File: config.mk
export PLATFORM = ihp-sg13g2
export DESIGN_NAME = npuarc_biu_preprc_ibp_cmd_gate
export DESIGN_NICKNAME = d
export VERILOG_FILES = /design/src/rtl/npuarc_biu_defines.sv /design/src/rtl/npuarc_biu_preprc_ibp_outstd_cnt.sv /design/src/rtl/npuarc_biu_preprc_ibp_cmd_gate.sv
export SDC_FILE = /design/constraint.sdc
export NUM_CORES = 1
export LEC_CHECK = 0
export ABC_AREA = 1
export BUFFER_PORTS_ARGS = -buffer_cell sg13g2_buf_2
export CORE_MARGIN = 35
export CORE_UTILIZATION = 29
export CTS_BUF_LIST = sg13g2_buf_8
export CTS_CLUSTER_DIAMETER = 60
export DETAILED_ROUTE_END_ITERATION = 10
export PLACE_DENSITY = 0.77
export SYNTH_ARGS = -nofsm -noshare
export SYNTH_HDL_FRONTEND = slang
export SYNTH_HIERARCHICAL = 1
export SYNTH_SLANG_ARGS = --single-unit
File: constraint.sdc
create_clock -name clk -period 1.6 [get_ports clk]
set_clock_uncertainty 0.05 [all_clocks]
set_input_delay 0.4 -clock clk [delete_from_list [all_inputs] [get_ports clk]]
set_output_delay 0.4 -clock clk [all_outputs]
set_load 0.02 [all_outputs]
File: src/rtl/npuarc_biu_defines.sv
// Shared BIU definitions: command-gate FSM state encoding and outstanding-limit default.
package npuarc_biu_defines;

  typedef enum logic [1:0] {
    BIU_ST_RUN   = 2'd0,
    BIU_ST_DRAIN = 2'd1,
    BIU_ST_HALT  = 2'd2
  } biu_gate_state_e;

  localparam int BIU_OUTSTAND_NUM = 16;

endpackage

File: src/rtl/npuarc_biu_preprc_ibp_outstd_cnt.sv
// Saturating-at-zero outstanding transaction counter; simultaneous inc and dec hold the value.
module npuarc_biu_preprc_ibp_outstd_cnt #(
  parameter int CNT_W   = 4,
  parameter int MAX_NUM = 16
) (
  input  logic           clk,
  input  logic           rst_a,
  input  logic           clr,
  input  logic           inc,
  input  logic           dec,
  output logic [CNT_W:0] cnt,
  output logic           full,
  output logic           zero
);

  localparam logic [CNT_W:0] MAX_V = (CNT_W+1)'(MAX_NUM);

  logic [CNT_W:0] cnt_r;

  always_ff @(posedge clk or posedge rst_a) begin
    if (rst_a) begin
      cnt_r <= '0;
    end else if (clr) begin
      cnt_r <= '0;
    end else if (inc && !dec) begin
      cnt_r <= cnt_r + 1'b1;
    end else if (dec && !inc && (cnt_r != '0)) begin
      cnt_r <= cnt_r - 1'b1;
    end
  end

  assign cnt  = cnt_r;
  assign full = (cnt_r == MAX_V);
  assign zero = (cnt_r == '0);

endmodule

File: src/rtl/npuarc_biu_preprc_ibp_cmd_gate.sv
// IBP command gate: limits outstanding reads/writes and quiesces the command path on drain request.
module npuarc_biu_preprc_ibp_cmd_gate
  import npuarc_biu_defines::*;
#(
  parameter int CMD_CHNL_W      = 49,
  parameter int CMD_CHNL_READ   = 0,
  parameter int RD_CHNL_W       = 35,
  parameter int RD_CHNL_RD_LAST = 1,
  parameter int OUTSTAND_CNT_W  = 4,
  parameter int OUTSTAND_NUM    = BIU_OUTSTAND_NUM
) (
  input  logic                  clk,
  input  logic                  rst_a,
  input  logic                  nmi_restart_r,
  input  logic                  i_ibp_cmd_chnl_valid,
  output logic                  i_ibp_cmd_chnl_accept,
  input  logic [CMD_CHNL_W-1:0] i_ibp_cmd_chnl,
  output logic                  o_ibp_cmd_chnl_valid,
  input  logic                  o_ibp_cmd_chnl_accept,
  output logic [CMD_CHNL_W-1:0] o_ibp_cmd_chnl,
  input  logic                  ibp_rd_chnl_valid,
  input  logic                  ibp_rd_chnl_accept,
  input  logic [RD_CHNL_W-1:0]  ibp_rd_chnl,
  input  logic                  ibp_wrsp_chnl_valid,
  input  logic                  ibp_wrsp_chnl_accept,
  input  logic                  drain_req,
  output logic                  drain_ack,
  output logic                  o_ibp_idle
);

  biu_gate_state_e state_r, state_next;
  logic            drain_ack_r;
  logic            cmd_is_rd, block, cmd_hs;
  logic            rd_inc, rd_dec, wr_inc, wr_dec;
  logic            rd_full, wr_full, rd_zero, wr_zero;
  logic [OUTSTAND_CNT_W:0] rd_cnt, wr_cnt;

  assign o_ibp_cmd_chnl = i_ibp_cmd_chnl;
  assign cmd_is_rd      = i_ibp_cmd_chnl[CMD_CHNL_READ];

  // Block depends only on state, counters and the command bundle, so valid and accept stay independent.
  assign block = (state_r != BIU_ST_RUN) | (cmd_is_rd & rd_full) | (~cmd_is_rd & wr_full);

  assign o_ibp_cmd_chnl_valid  = i_ibp_cmd_chnl_valid  & ~block;
  assign i_ibp_cmd_chnl_accept = o_ibp_cmd_chnl_accept & ~block;

  assign cmd_hs = o_ibp_cmd_chnl_valid & o_ibp_cmd_chnl_accept;
  assign rd_inc = cmd_hs & cmd_is_rd;
  assign wr_inc = cmd_hs & ~cmd_is_rd;
  assign rd_dec = ibp_rd_chnl_valid & ibp_rd_chnl_accept & ibp_rd_chnl[RD_CHNL_RD_LAST];
  assign wr_dec = ibp_wrsp_chnl_valid & ibp_wrsp_chnl_accept;

  npuarc_biu_preprc_ibp_outstd_cnt #(
    .CNT_W   (OUTSTAND_CNT_W),
    .MAX_NUM (OUTSTAND_NUM)
  ) u_rd_cnt (
    .clk   (clk),
    .rst_a (rst_a),
    .clr   (nmi_restart_r),
    .inc   (rd_inc),
    .dec   (rd_dec),
    .cnt   (rd_cnt),
    .full  (rd_full),
    .zero  (rd_zero)
  );

  npuarc_biu_preprc_ibp_outstd_cnt #(
    .CNT_W   (OUTSTAND_CNT_W),
    .MAX_NUM (OUTSTAND_NUM)
  ) u_wr_cnt (
    .clk   (clk),
    .rst_a (rst_a),
    .clr   (nmi_restart_r),
    .inc   (wr_inc),
    .dec   (wr_dec),
    .cnt   (wr_cnt),
    .full  (wr_full),
    .zero  (wr_zero)
  );

  assign o_ibp_idle = rd_zero & wr_zero;

  always_comb begin
    state_next = state_r;
    case (state_r)
      BIU_ST_RUN:   if (drain_req) state_next = BIU_ST_DRAIN;
      BIU_ST_DRAIN: begin
        if (!drain_req)      state_next = BIU_ST_RUN;
        else if (o_ibp_idle) state_next = BIU_ST_HALT;
      end
      BIU_ST_HALT:  if (!drain_req) state_next = BIU_ST_RUN;
      default:      state_next = BIU_ST_RUN;
    endcase
    if (nmi_restart_r) state_next = BIU_ST_RUN;
  end

  // drain_ack is its own flop tracking the HALT state, so it never glitches.
  always_ff @(posedge clk or posedge rst_a) begin
    if (rst_a) begin
      state_r     <= BIU_ST_RUN;
      drain_ack_r <= 1'b0;
    end else begin
      state_r     <= state_next;
      drain_ack_r <= (state_next == BIU_ST_HALT);
    end
  end

  assign drain_ack = drain_ack_r;

endmodule
==> Yosys cells after proc, flatten, opt, wreduce, memory -nomap -nowiden <==
Cells that the tools add are included.
{ "totals": {"latch_bits": 0, "inputBits": 94, "rom_bits": 0, "ramBits": 0, "wordCells": 58, "reg_bits": 13, "output_inout_bits": 53, "mem_count": 0} }
{ "op_classes": {"order_cmp": 0, "n_shift": 0, "n_bitwise": 15, "eq_ne": 5, "div_mod_pow": 0, "n_reduce_logical": 18, "multipliers": 0, "add_sub_neg": 4, "muxes": 12} }
{ "ops": {"columns": ["op", "count"], "rows": [
  ["$mux 5", 6],
  ["$and 1x1->1", 11],
  ["$add 5x1->5 const B", 2],
  ["$eq 5x5->1 const B", 2],
  ["$logic_not 5->1", 2],
  ["$mux 2", 5],
  ["$reduce_bool 5->1", 2],
  ["$sub 5x1->5 const B", 2],
  ["$logic_and 1x1->1", 6],
  ["$pmux 2 s3", 1],
  ["$reduce_bool 3->1", 2],
  ["$eq 2x2->1 const B", 2],
  ["$logic_not 1->1", 4],
  ["$eq 2x1->1 const B", 1],
  ["$logic_not 2->1", 1],
  ["$not 1->1", 2],
  ["$or 1x1->1", 2],
  ["$reduce_bool 2->1", 1]
]} }

==> Depth between registers and ports, before layout <==
Gate-level depths: netlist of run 1.
{ "logic_depth": {"depth_word": 14, "mapped_depth": 16, "mapped_depth_nobuf": 16} }

==> Modules after synthesis <==
Netlist of run 1, hierarchy kept.
{ "by_module_without_submodules": {"columns": ["module", "cells_each", "seq_area_each_um2", "area_each_um2", "instances"], "rows": [
  ["npuarc_biu_preprc_ibp_outstd_cnt", 63, 244.9, 733.0, 2],
  ["npuarc_biu_preprc_ibp_cmd_gate", 75, 98.0, 651.4, 1]
]} }

==> Worst setup path before layout of run 1 <==
OpenSTA, ideal clock, no wires.
{ "synth_timing": {"path_type": "in2reg", "start": "input i_ibp_cmd_chnl[0]", "end": "register u_rd_cnt.cnt_r[4], in the netlist u_rd_cnt/cnt[4]", "path_buffers": 0, "slack_ns": 0.142, "t_required_ns": 1.430, "t_arrival_ns": 1.288, "setup_time_ns": 0.120, "cell_stages": 12, "cell_sequence": "inv_1 > nand2_1 > nor2b_2 > nand3_1 > nor2b_1 > nand2_2 > xnor2_1 > nand3_1 > nand2_2 > nand3_1 > nand2_1 > nor2_2"} }
{ "synth_between": {"elab_chain_len": 11, "word_cells_on_any_way": 16, "classes_between": "mux (2); bitwise (9); reduce/logical (5)"} }
{ "synth_rtl": {"columns": ["item", "line_no", "text"], "rows": [
  ["start, declared", "npuarc_biu_preprc_ibp_cmd_gate.sv:17", "input logic [CMD_CHNL_W-1:0] i_ibp_cmd_chnl,"],
  ["$and 1x1->1 or $not 1->1 (tied branches)", "npuarc_biu_preprc_ibp_cmd_gate.sv:42", "assign block = (state_r != BIU_ST_RUN) | (cmd_is_rd & rd_full) | (~cmd_is_rd & wr_full);"],
  ["$or 1x1->1 or $and 1x1->1 (tied branches)", "npuarc_biu_preprc_ibp_cmd_gate.sv:42", null],
  ["$or 1x1->1", "npuarc_biu_preprc_ibp_cmd_gate.sv:42", null],
  ["$not 1->1", "npuarc_biu_preprc_ibp_cmd_gate.sv:44", "assign o_ibp_cmd_chnl_valid = i_ibp_cmd_chnl_valid & ~block;"],
  ["$and 1x1->1", "npuarc_biu_preprc_ibp_cmd_gate.sv:44", null],
  ["$and 1x1->1", "npuarc_biu_preprc_ibp_cmd_gate.sv:47", "assign cmd_hs = o_ibp_cmd_chnl_valid & o_ibp_cmd_chnl_accept;"],
  ["$and 1x1->1 (*)", "npuarc_biu_preprc_ibp_cmd_gate.sv:48", "assign rd_inc = cmd_hs & cmd_is_rd;"],
  ["via rd_inc", "npuarc_biu_preprc_ibp_cmd_gate.sv:34", "logic rd_inc, rd_dec, wr_inc, wr_dec;"],
  ["$logic_not 1->1", "npuarc_biu_preprc_ibp_outstd_cnt.sv:27", "end else if (dec && !inc && (cnt_r != '0)) begin"],
  ["$logic_and 1x1->1 (2 in a row)", "npuarc_biu_preprc_ibp_outstd_cnt.sv:27", null],
  ["$reduce_bool 3->1 (no source line)", null, null],
  ["end signal, assigned", "npuarc_biu_preprc_ibp_outstd_cnt.sv:26", "cnt_r <= cnt_r + 1'b1;"],
  ["end signal, assigned", "npuarc_biu_preprc_ibp_outstd_cnt.sv:28", "cnt_r <= cnt_r - 1'b1;"],
  ["end, declared", "npuarc_biu_preprc_ibp_outstd_cnt.sv:18", "logic [CNT_W:0] cnt_r;"]
]} }
Mark *: on every way through the listed nets, which the timed path passes. The rest lies on a longest branch.
A chain may end at the register's enable or synchronous reset.

==> Worst setup path after layout of run 1 <==
{ "layout_timing": {"start": "register u_wr_cnt.cnt_r[2], in the netlist u_wr_cnt/cnt[2]", "end": "register u_wr_cnt.cnt_r[4], in the netlist u_wr_cnt/cnt[4]"} }
{ "layout_between": {"elab_chain_len": 11, "word_cells_on_any_way": 18, "classes_between": "add/sub (2); eq/ne (1); mux (3); bitwise (6); reduce/logical (6)"} }
{ "layout_rtl": {"columns": ["item", "line_no", "text"], "rows": [
  ["start, declared", "npuarc_biu_preprc_ibp_outstd_cnt.sv:18", null],
  ["start signal, assigned", "npuarc_biu_preprc_ibp_outstd_cnt.sv:26", null],
  ["start signal, assigned", "npuarc_biu_preprc_ibp_outstd_cnt.sv:28", null],
  ["$eq 5x5->1 (*)", "npuarc_biu_preprc_ibp_outstd_cnt.sv:33", "assign full = (cnt_r == MAX_V);"],
  ["via wr_full", "npuarc_biu_preprc_ibp_cmd_gate.sv:35", "logic rd_full, wr_full, rd_zero, wr_zero;"],
  ["$and 1x1->1 (*)", "npuarc_biu_preprc_ibp_cmd_gate.sv:42", null],
  ["$or 1x1->1 (*)", "npuarc_biu_preprc_ibp_cmd_gate.sv:42", null],
  ["$not 1->1 (*)", "npuarc_biu_preprc_ibp_cmd_gate.sv:44", null],
  ["$and 1x1->1 (*)", "npuarc_biu_preprc_ibp_cmd_gate.sv:44", null],
  ["$and 1x1->1 (*)", "npuarc_biu_preprc_ibp_cmd_gate.sv:47", null],
  ["$and 1x1->1 (*)", "npuarc_biu_preprc_ibp_cmd_gate.sv:49", "assign wr_inc = cmd_hs & ~cmd_is_rd;"],
  ["via wr_inc", "npuarc_biu_preprc_ibp_cmd_gate.sv:34", null],
  ["$logic_not 1->1", "npuarc_biu_preprc_ibp_outstd_cnt.sv:27", null],
  ["$logic_and 1x1->1 (2 in a row)", "npuarc_biu_preprc_ibp_outstd_cnt.sv:27", null],
  ["$reduce_bool 3->1 (no source line)", null, null]
]} }
Mark *: on every way through the listed nets, which the timed path passes. The rest lies on a longest branch. The select of a mux whose other input is x is not followed.

==> results of run 1 <==
==> layout make-up <==
cell class	instances	area share [%]
flip-flops and latches	12	27.7
multi-input cells	104	47.0
inverters	36	10.0
clock buffers	3	3.32
repair buffers	30	11.9
==> metal layers <==
metal / wire length [µm] / share of wire [%]
Metal5: 0 / 0
Metal4: 37 / 1.1
Metal3: 1630 / 49
Metal2: 1680 / 50
==> metrics by stage <==
stage	utilization, %	setup slack, ns	total power [µW]
6_report	31.6	0.122	1320
5_1_grt	31.6	0.00145	1400
4_1_cts	30.8	0.0679	1300
3_5_place_dp	29.8	-0.0139	1090
3_3_place_gp	29.8	0.00290	1080
2_1_floorplan	-	0.142	1020
==> power by group <==
part	internal [µW]	switching, µW	total (µW)
registers	530	48.9	579
logic	225	313	538
clock network	138	64.6	203
total	893	426	1320
==> critical path, cell delays in order (launching register included) <==
cell and delay (ns):
dfrbpq_1 0.22, nor4_2 0.07, and2_1 0.08, nand2_1 0.04, nor2b_2 0.10, nand3_1 0.13, nor2b_2 0.10, nand2_2 0.10
xnor2_1 0.14, nand3_1 0.12, nand2_2 0.05, nand3_1 0.07, nand2_1 0.05, nor2_2 0.03
==> timing repair <==
item,4_1_cts,5_1_grt
endpoints found under the hold margin,0,0
gates resized for setup,0,9
hold buffers,0,0
setup endpoints to repair,0,10
setup buffers,0,1
==> sequential cells by signal (all words and copies together), names as in the netlist <==
register	cells
u_rd_cnt/cnt	5
u_wr_cnt/cnt	5
drain_ack	1
state_r	1
==> cells by family (layout without fill, tap and decap cells) <==
logic type                Yosys count  count (layout)  synth area share [%]
AOI/OAI and AO/OA                  14              14                  6.51
xor gates and xnor gates            6               6                  4.11
buffers and inverters              85              69                  26.9
DFF                                12              12                  27.8
and+or+nand+nor                    84              84                  34.7
==> final timing paths <==
| check | end | slack (ns) | cells after the start |
|---|---|---|---|
| worst max-delay path | u_wr_cnt/cnt[4] | 0.12 | 13 |
| worst min-delay path | u_rd_cnt/cnt[4] | 0.28 | 2 |
| worst max register to register | u_wr_cnt/cnt[4] | 0.12 | 13 |
| worst min register to register | u_rd_cnt/cnt[4] | 0.28 | 2 |
| max in group asynchronous | u_rd_cnt/cnt[3] | 0.94 | 2 |
| min in group asynchronous | drain_ack | 0.46 | 2 |
==> synth_stat cells (all sizes together) <==
| cell | count |
|---|---|
| a21oi | 10 |
| and2 | 3 |
| and3 | 1 |
| buf | 49 |
| dfrbpq | 12 |
| inv | 36 |
| nand2 | 33 |
| nand2b | 3 |
| nand3 | 11 |
| nand4 | 4 |
| nor2 | 20 |
| nor2b | 5 |
| nor3 | 2 |
| nor4 | 2 |
| o21ai | 4 |
| xnor2 | 6 |
==> cells in the final DEF, fill, tap and decap left out <==
master / n
inv_1: 30
nand2_1: 24
buf_2: 16
nor2_1: 13
buf_1: 13
nand3_1: 11
dfrbpq_1: 10
nand2_2: 9
a21oi_1: 7
nor2_2: 7
xnor2_1: 6
inv_2: 4
nand4_1: 4
o21ai_1: 4
nand2b_1: 3
and2_1: 3
nor2b_2: 3
buf_8: 3
a21oi_2: 3
nor2b_1: 2
inv_4: 2
nor3_1: 2
nor4_2: 2
dfrbpq_2: 2
and3_1: 1
buf_4: 1
==> flow_summary.json, run 1 <==
{
  "synth-seq-cells": 12,
  "synth_nets": 295,
  "placedCellCount": 181,
  "min_period_ns": 1.48,
  "clk_path_buf_depth": 2,
  "ant_nets": 0,
  "numCtsBuffers": 3,
  "hold_violations": 0,
  "peakVddDrop_v": 0.00152,
  "use_metal4_pct": 0.110,
  "post_dp_cell_area_um2": 2010,
  "area_delta_synth_final_pct": 0.686,
  "slew_headroom_pct": 94.2,
  "synth.cell_area_um2": 2120,
  "power_leakage_uw": 0.296,
  "grt_max_degree": 8,
  "final_cells": 185,
  "cts.sinks": 12,
  "setup_viol": 0,
  "final_net_count": 281,
  "fillCellCount": 460,
  "crit_arrival_ns": 1.44,
  "yosys.area.top_type_share_pct": 27.8,
  "multi_input_area_um2": 1000,
  "overflow": 0,
  "synth_cells": 201,
  "drv_cap": 0,
  "grt_pass1_wl_um": 5110,
  "port_buffers": 16,
  "avgViaCountPerCell": 5.43,
  "num_vias": 1004,
  "yosysTopAreaCell": "dfrbpq_1",
  "routedWlPerCell_um": 18.1,
  "fmax_mhz": 676,
  "grt.busiest_layer": "Metal2",
  "crit_fanout": 6,
  "hp-class": "reg -> reg",
  "drc": 0,
  "worstPathRequired_ns": 1.56,
  "crit_type": "reg -> reg",
  "use_metal3_pct": 3.04,
  "antenna_found_initial": 0,
  "antenna_cells": 0,
  "critPathLaunchType": "flip-flop",
  "tns_ns": 0,
  "worstSkewPairLatency_ns": 0.12,
  "grt_usage_pct": 1.82,
  "ctsHtreeMaxLevel": 1,
  "worst_slew_pin_slew_ns": 0.145,
  "dp_hpwl_um": 2870,
  "whs_ns": 0.281,
  "drv_slew": 0,
  "hp-start": "u_rd_cnt/cnt[4]",
  "core.rowCount": 21,
  "fp.coreArea_um2": 6740,
  "gp_congestion": 0.516,
  "grt_use_metal2_pct": 4.24,
  "pin_count": 147,
  "cts.clk_slew.worst_paths_ns": 0.03,
  "tritoncts": "done",
  "synthesis.area_per_instance_um2": 10.5,
  "synth_area_leaders": "dfrbpq_1 (28%), buf_1 (17%), nand2_1 (8.2%)",
  "powerDensity_nw_per_um2": 619,
  "crit_path_start": "u_wr_cnt/cnt[2]",
  "synth_cell_types": 22,
  "die_h_um": 155,
  "r2r-start": "u_wr_cnt/cnt[2]",
  "yosys_warnings": 5,
  "drv_fanout": 0,
  "die-width_um": 155,
  "first_pass_iters": 4,
  "fin_crit_sh_pct": 92.4,
  "seqCellArea_um2": 591,
  "fin_area_um2": 2130,
  "clockRootBuffer": "buf_8",
  "drt_iter0_markers": 16,
  "status": "complete, no violations",
  "start_util_pct": 31.4,
  "n_tap_cell": 0,
  "die-area_um2": 24200,
  "rsz0062_at_grt": "no",
  "wirelength_um": 3350,
  "grt_pass1_vias": 951,
  "drive_above_1_share_pct": 28.1,
  "synth_seq_area_share_pct": 27.8,
  "cp-end-kind": "flip-flop"
}
(Power assumes the default switching activity.)
==> run 2, diff against run 1 <==
Settings changed: BUFFER_PORTS_ARGS -buffer_cell sg13g2_buf_2 to not set, CORE_MARGIN 35 to not set, DONT_BUFFER_PORTS set to 1, PLACE_DENSITY 0.77 to 0.53.
==> flow_summary.json, run 2 (synthesized netlist as in run 1, its figures left out) <==
{
  "status": "complete, no violations",
  "port_buffers": 0,
  "routedWlPerCell_um": 18.8,
  "cp-end-kind": "flip-flop",
  "hp-class": "reg -> reg",
  "placedCellCount": 164,
  "num_vias": 858,
  "grt.busiest_layer": "Metal2",
  "grt_usage_pct": 3.02,
  "clk_path_buf_depth": 2,
  "worstPathRequired_ns": 1.56,
  "grt_pass1_wl_um": 4970,
  "use_metal3_pct": 5.56,
  "drive_above_1_share_pct": 20.6,
  "die_h_um": 120,
  "cts.sinks": 12,
  "powerDensity_nw_per_um2": 644,
  "crit_type": "reg -> reg",
  "fp.coreArea_um2": 7070,
  "cts.clk_slew.worst_paths_ns": 0.02,
  "overflow": 0,
  "numCtsBuffers": 3,
  "grt_use_metal2_pct": 6.47,
  "worst_slew_pin_slew_ns": 0.201,
  "start_util_pct": 30.0,
  "mostFrequentLayoutCells": "inv_1 (30), nand2_1 (24), buf_1 (15)",
  "drv_cap": 0,
  "crit_fanout": 5,
  "area_delta_synth_final_pct": -6.17,
  "core.rowCount": 22,
  "tritoncts": "done",
  "antenna_cells": 0,
  "crit_arrival_ns": 1.40,
  "critPathLaunchType": "flip-flop",
  "n_tap_cell": 0,
  "worstSkewPairLatency_ns": 0.12,
  "drc": 0,
  "ant_nets": 0,
  "r2r-end": "u_wr_cnt/cnt[4]",
  "clockRootBuffer": "buf_8",
  "hold_violations": 0,
  "wirelength_um": 3200,
  "min_path_cells": 2,
  "antenna_found_initial": 0,
  "final_cells": 170,
  "die-width_um": 120,
  "die-area_um2": 14500,
  "ctsHtreeMaxLevel": 1,
  "crit_end": "u_wr_cnt/cnt[4]",
  "grt_pass1_vias": 934,
  "pin_count": 147,
  "first_pass_iters": 3,
  "crit_path_start": "u_rd_cnt/cnt[1]",
  "reg2reg_depth": 14,
  "gp_congestion": 0.473,
  "min_period_ns": 1.44,
  "tns_ns": 0,
  "avgViaCountPerCell": 5.05,
  "drt_iter0_markers": 23,
  "grt_max_degree": 8,
  "dp_hpwl_um": 2800,
  "peakVddDrop_v": 0.00310,
  "drv_fanout": 0,
  "r2r_slack_ns": 0.16,
  "drv_slew": 0,
  "use_metal4_pct": 0.165,
  "final_common_cell": "inv_1",
  "setup_viol": 0,
  "power_leakage_uw": 0.321,
  "final_net_count": 266,
  "fin_crit_sh_pct": 90.0,
  "fmax_mhz": 695,
  "slew_headroom_pct": 92.0,
  "r2r-start": "u_rd_cnt/cnt[1]"
}
run 2: cell types whose count changed in the layout (fill, tap and decap cells not counted):
cell   change
buf_2     -16
buf_1      +2
buf_4      -1
run 2: area by class of cell:
class,count,area (µm²)
Multi-Input combinational cell,104,1000
Fill cell,510,5080
Clock buffer,3,70.8
Timing Repair Buffer,15,109
Sequential cell,12,591
Inverter,36,214
run 2: critical path, stage by stage (launching register included):
cell and delay (ns):
dfrbpq_2 0.20, nor4_2 0.04, and2_1 0.07, nand2_1 0.04
nand2_2 0.05, nor2b_2 0.06, nand3_1 0.13, nor2b_2 0.10
nand2_2 0.11, xnor2_1 0.14, nand3_1 0.12, nand2_2 0.05
nand3_1 0.07, nand2_1 0.05, nor2_2 0.03
run 2: per-stage QoR:
step                      cell area, µm²  hold slack, ns  power (µW)  utilization, %  worst slack (ns)
after detailed placement            1850           0.273        1060            26.2            0.0505
final                               1990           0.280        1280            28.1             0.160
after global routing                1990           0.305        1380            28.1           -0.0111
after CTS                           1920           0.282        1260            27.2            0.0831
after floorplan                     2120           0.247        1020               -             0.142
after global placement              1850           0.270        1060            26.2            0.0614
run 2: power breakdown:
part | internal, µW | total, µW | switching [µW]
Clock | 138 | 200 | 62.1
Combinational | 203 | 506 | 302
Sequential | 531 | 573 | 42.0
run 2: per-layer routing:
metal | up-vias | share of wire [%] | routed length, µm
Metal1 | 513 | - | -
Metal2 | 343 | 48 | 1550
Metal3 | 2 | 52 | 1650
Metal4 | 0 | 0.031 | 1
Metal5 | - | 0 | 0
run 2: timing repair:
| action | 4_1_cts | 5_1_grt |
|---|---|---|
| hold buffers | 0 | 0 |
| setup endpoints to repair | 0 | 10 |
| resized for setup | 0 | 9 |
| setup buffers | 0 | 3 |
run 2: how the worst min path moves through the flow:
stage	from	to	slack, ns
floorplan	u_rd_cnt/cnt[2]	u_rd_cnt/cnt[2]	0.25
finish	u_wr_cnt/cnt[4]	u_wr_cnt/cnt[4]	0.28
CTS	u_wr_cnt/cnt[4]	u_wr_cnt/cnt[4]	0.28
global route	u_wr_cnt/cnt[4]	u_wr_cnt/cnt[4]	0.30
detailed placement	u_wr_cnt/cnt[4]	u_wr_cnt/cnt[4]	0.27
global placement	u_wr_cnt/cnt[4]	u_wr_cnt/cnt[4]	0.27
==> run 3, diff against run 2 <==
Settings changed: BUFFER_PORTS_ARGS set to -buffer_cell sg13g2_buf_2, DONT_BUFFER_PORTS 1 to not set, PLACE_DENSITY 0.53 to 0.77.
==> flow_summary.json, run 3 (synthesized netlist as in run 1, its figures left out) <==
{
  "status": "complete, no violations",
  "wirelength_um": 3520,
  "worst_slew_pin_slew_ns": 0.140,
  "ctsHtreeMaxLevel": 1,
  "fin_area_um2": 2160,
  "cp-end-kind": "flip-flop",
  "critPathLaunchType": "input port",
  "die-width_um": 120,
  "slew_headroom_pct": 94.4,
  "utilization_pct": 30.5,
  "fillCellCount": 488,
  "fin_crit_sh_pct": 93.7,
  "area_delta_synth_final_pct": 1.80,
  "setup_viol": 0,
  "grt_pass1_wl_um": 5530,
  "final_net_count": 284,
  "worstSkewPairLatency_ns": 0.12,
  "hp-class": "reg -> reg",
  "peakVddDrop_v": 0.00338,
  "port_buffers": 16,
  "num_vias": 968,
  "hold_violations": 0,
  "drt_iter0_markers": 63,
  "drv_cap": 0,
  "mostFrequentLayoutCells": "inv_1 (29), nand2_1 (24), buf_1 (17)",
  "final_common_cell": "inv_1",
  "die_h_um": 120,
  "die-area_um2": 14500,
  "first_pass_iters": 4,
  "grt_usage_pct": 3.37,
  "clockRootBuffer": "buf_8",
  "drc": 0,
  "fp.coreArea_um2": 7070,
  "numCtsBuffers": 3,
  "grt_pass1_vias": 926,
  "routedWlPerCell_um": 18.7,
  "drv_fanout": 0,
  "start_util_pct": 30.0,
  "crit_fanout": 5,
  "cts_hold_buf": 0,
  "ant_nets": 0,
  "dp_hpwl_um": 2930,
  "cts.clk_slew.worst_paths_ns": 0.03,
  "grt_max_degree": 8,
  "avgViaCountPerCell": 5.15,
  "drv_slew": 0,
  "core.rowCount": 22,
  "overflow": 0,
  "fmax_mhz": 667,
  "tritoncts": "done",
  "antenna_cells": 0,
  "n_tap_cell": 0,
  "drive_above_1_share_pct": 27.7,
  "antenna_found_initial": 0,
  "worstPathRequired_ns": 1.54,
  "gp_congestion": 0.448,
  "powerDensity_nw_per_um2": 616,
  "cts.sinks": 12,
  "clk_path_buf_depth": 2,
  "crit_arrival_ns": 1.44,
  "min_period_ns": 1.50,
  "pin_count": 147,
  "crit_type": "in -> reg",
  "power_leakage_uw": 0.314,
  "post_dp_cell_area_um2": 1970
}
==> run 3: per-layer routing <==
layer | track usage [%] | up-vias | routed length, µm
Metal3 | 4.83 | 8 | 1260
Metal2 | 9.11 | 411 | 2220
Metal4 | 0.0660 | 0 | 42
Metal5 | 0 | - | 0
Metal1 | - | 549 | -
==> run 3: critical path, stage by stage <==
cell	delay [ns]
buf_8	0.05
inv_2	0.03
nand2_1	0.03
nor2b_2	0.10
nand3_1	0.14
nor2b_2	0.11
nand2_2	0.10
xnor2_1	0.12
buf_1	0.11
nand2b_1	0.07
nand4_1	0.11
o21ai_1	0.06
==> run 3: through the flow <==
| step | setup WS, ns | hold slack, ns | TNS [ns] | instances | total power, µW |
|---|---|---|---|---|---|
| after CTS | 0.0652 | 0.282 | 0 | 180 | 1290 |
| after detailed placement | -0.0475 | 0.273 | -0.125 | 177 | 1080 |
| after floorplan | 0.142 | 0.247 | 0 | 201 | 1020 |
| after global routing | -0.0105 | 0.282 | -0.0151 | 188 | 1430 |
| after global placement | 0.0123 | 0.268 | 0 | 177 | 1070 |
| final | 0.100 | 0.272 | 0 | 188 | 1330 |
==> run 3: what timing repair did <==
item                                    in CTS  in global routing
gates resized for setup                      0                 11
setup buffers                                0                  8
endpoints found under the setup margin       0                  9
==> run 3: power by group <==
part | switching [µW] | internal [µW] | total [µW]
sequential | 52.5 | 535 | 587
combinational | 310 | 224 | 535
clock | 67.7 | 138 | 206
==> run 3: path summary, 6_finish.rpt <==
kind                            cells past startpoint               from         endpoint  slack [ns]
worst max-delay path                               12  i_ibp_cmd_chnl[0]  u_wr_cnt/cnt[1]        0.10
worst min-delay path                                2    u_wr_cnt/cnt[3]  u_wr_cnt/cnt[3]        0.27
worst max register to register                     13    u_rd_cnt/cnt[0]  u_wr_cnt/cnt[1]        0.11
worst min register to register                      2    u_wr_cnt/cnt[3]  u_wr_cnt/cnt[3]        0.27
max in group asynchronous                           2              rst_a  u_wr_cnt/cnt[1]        0.93
min in group asynchronous                           2              rst_a        drain_ack        0.46
==> run 3: cell type report <==
cell class	instances	area, µm²	area share (%)
Multi-Input combinational cell	104	989	45.9
Sequential cell	12	597	27.7
Timing Repair Buffer	33	283	13.1
Inverter	36	216	10.0
Clock buffer	3	70.8	3.28
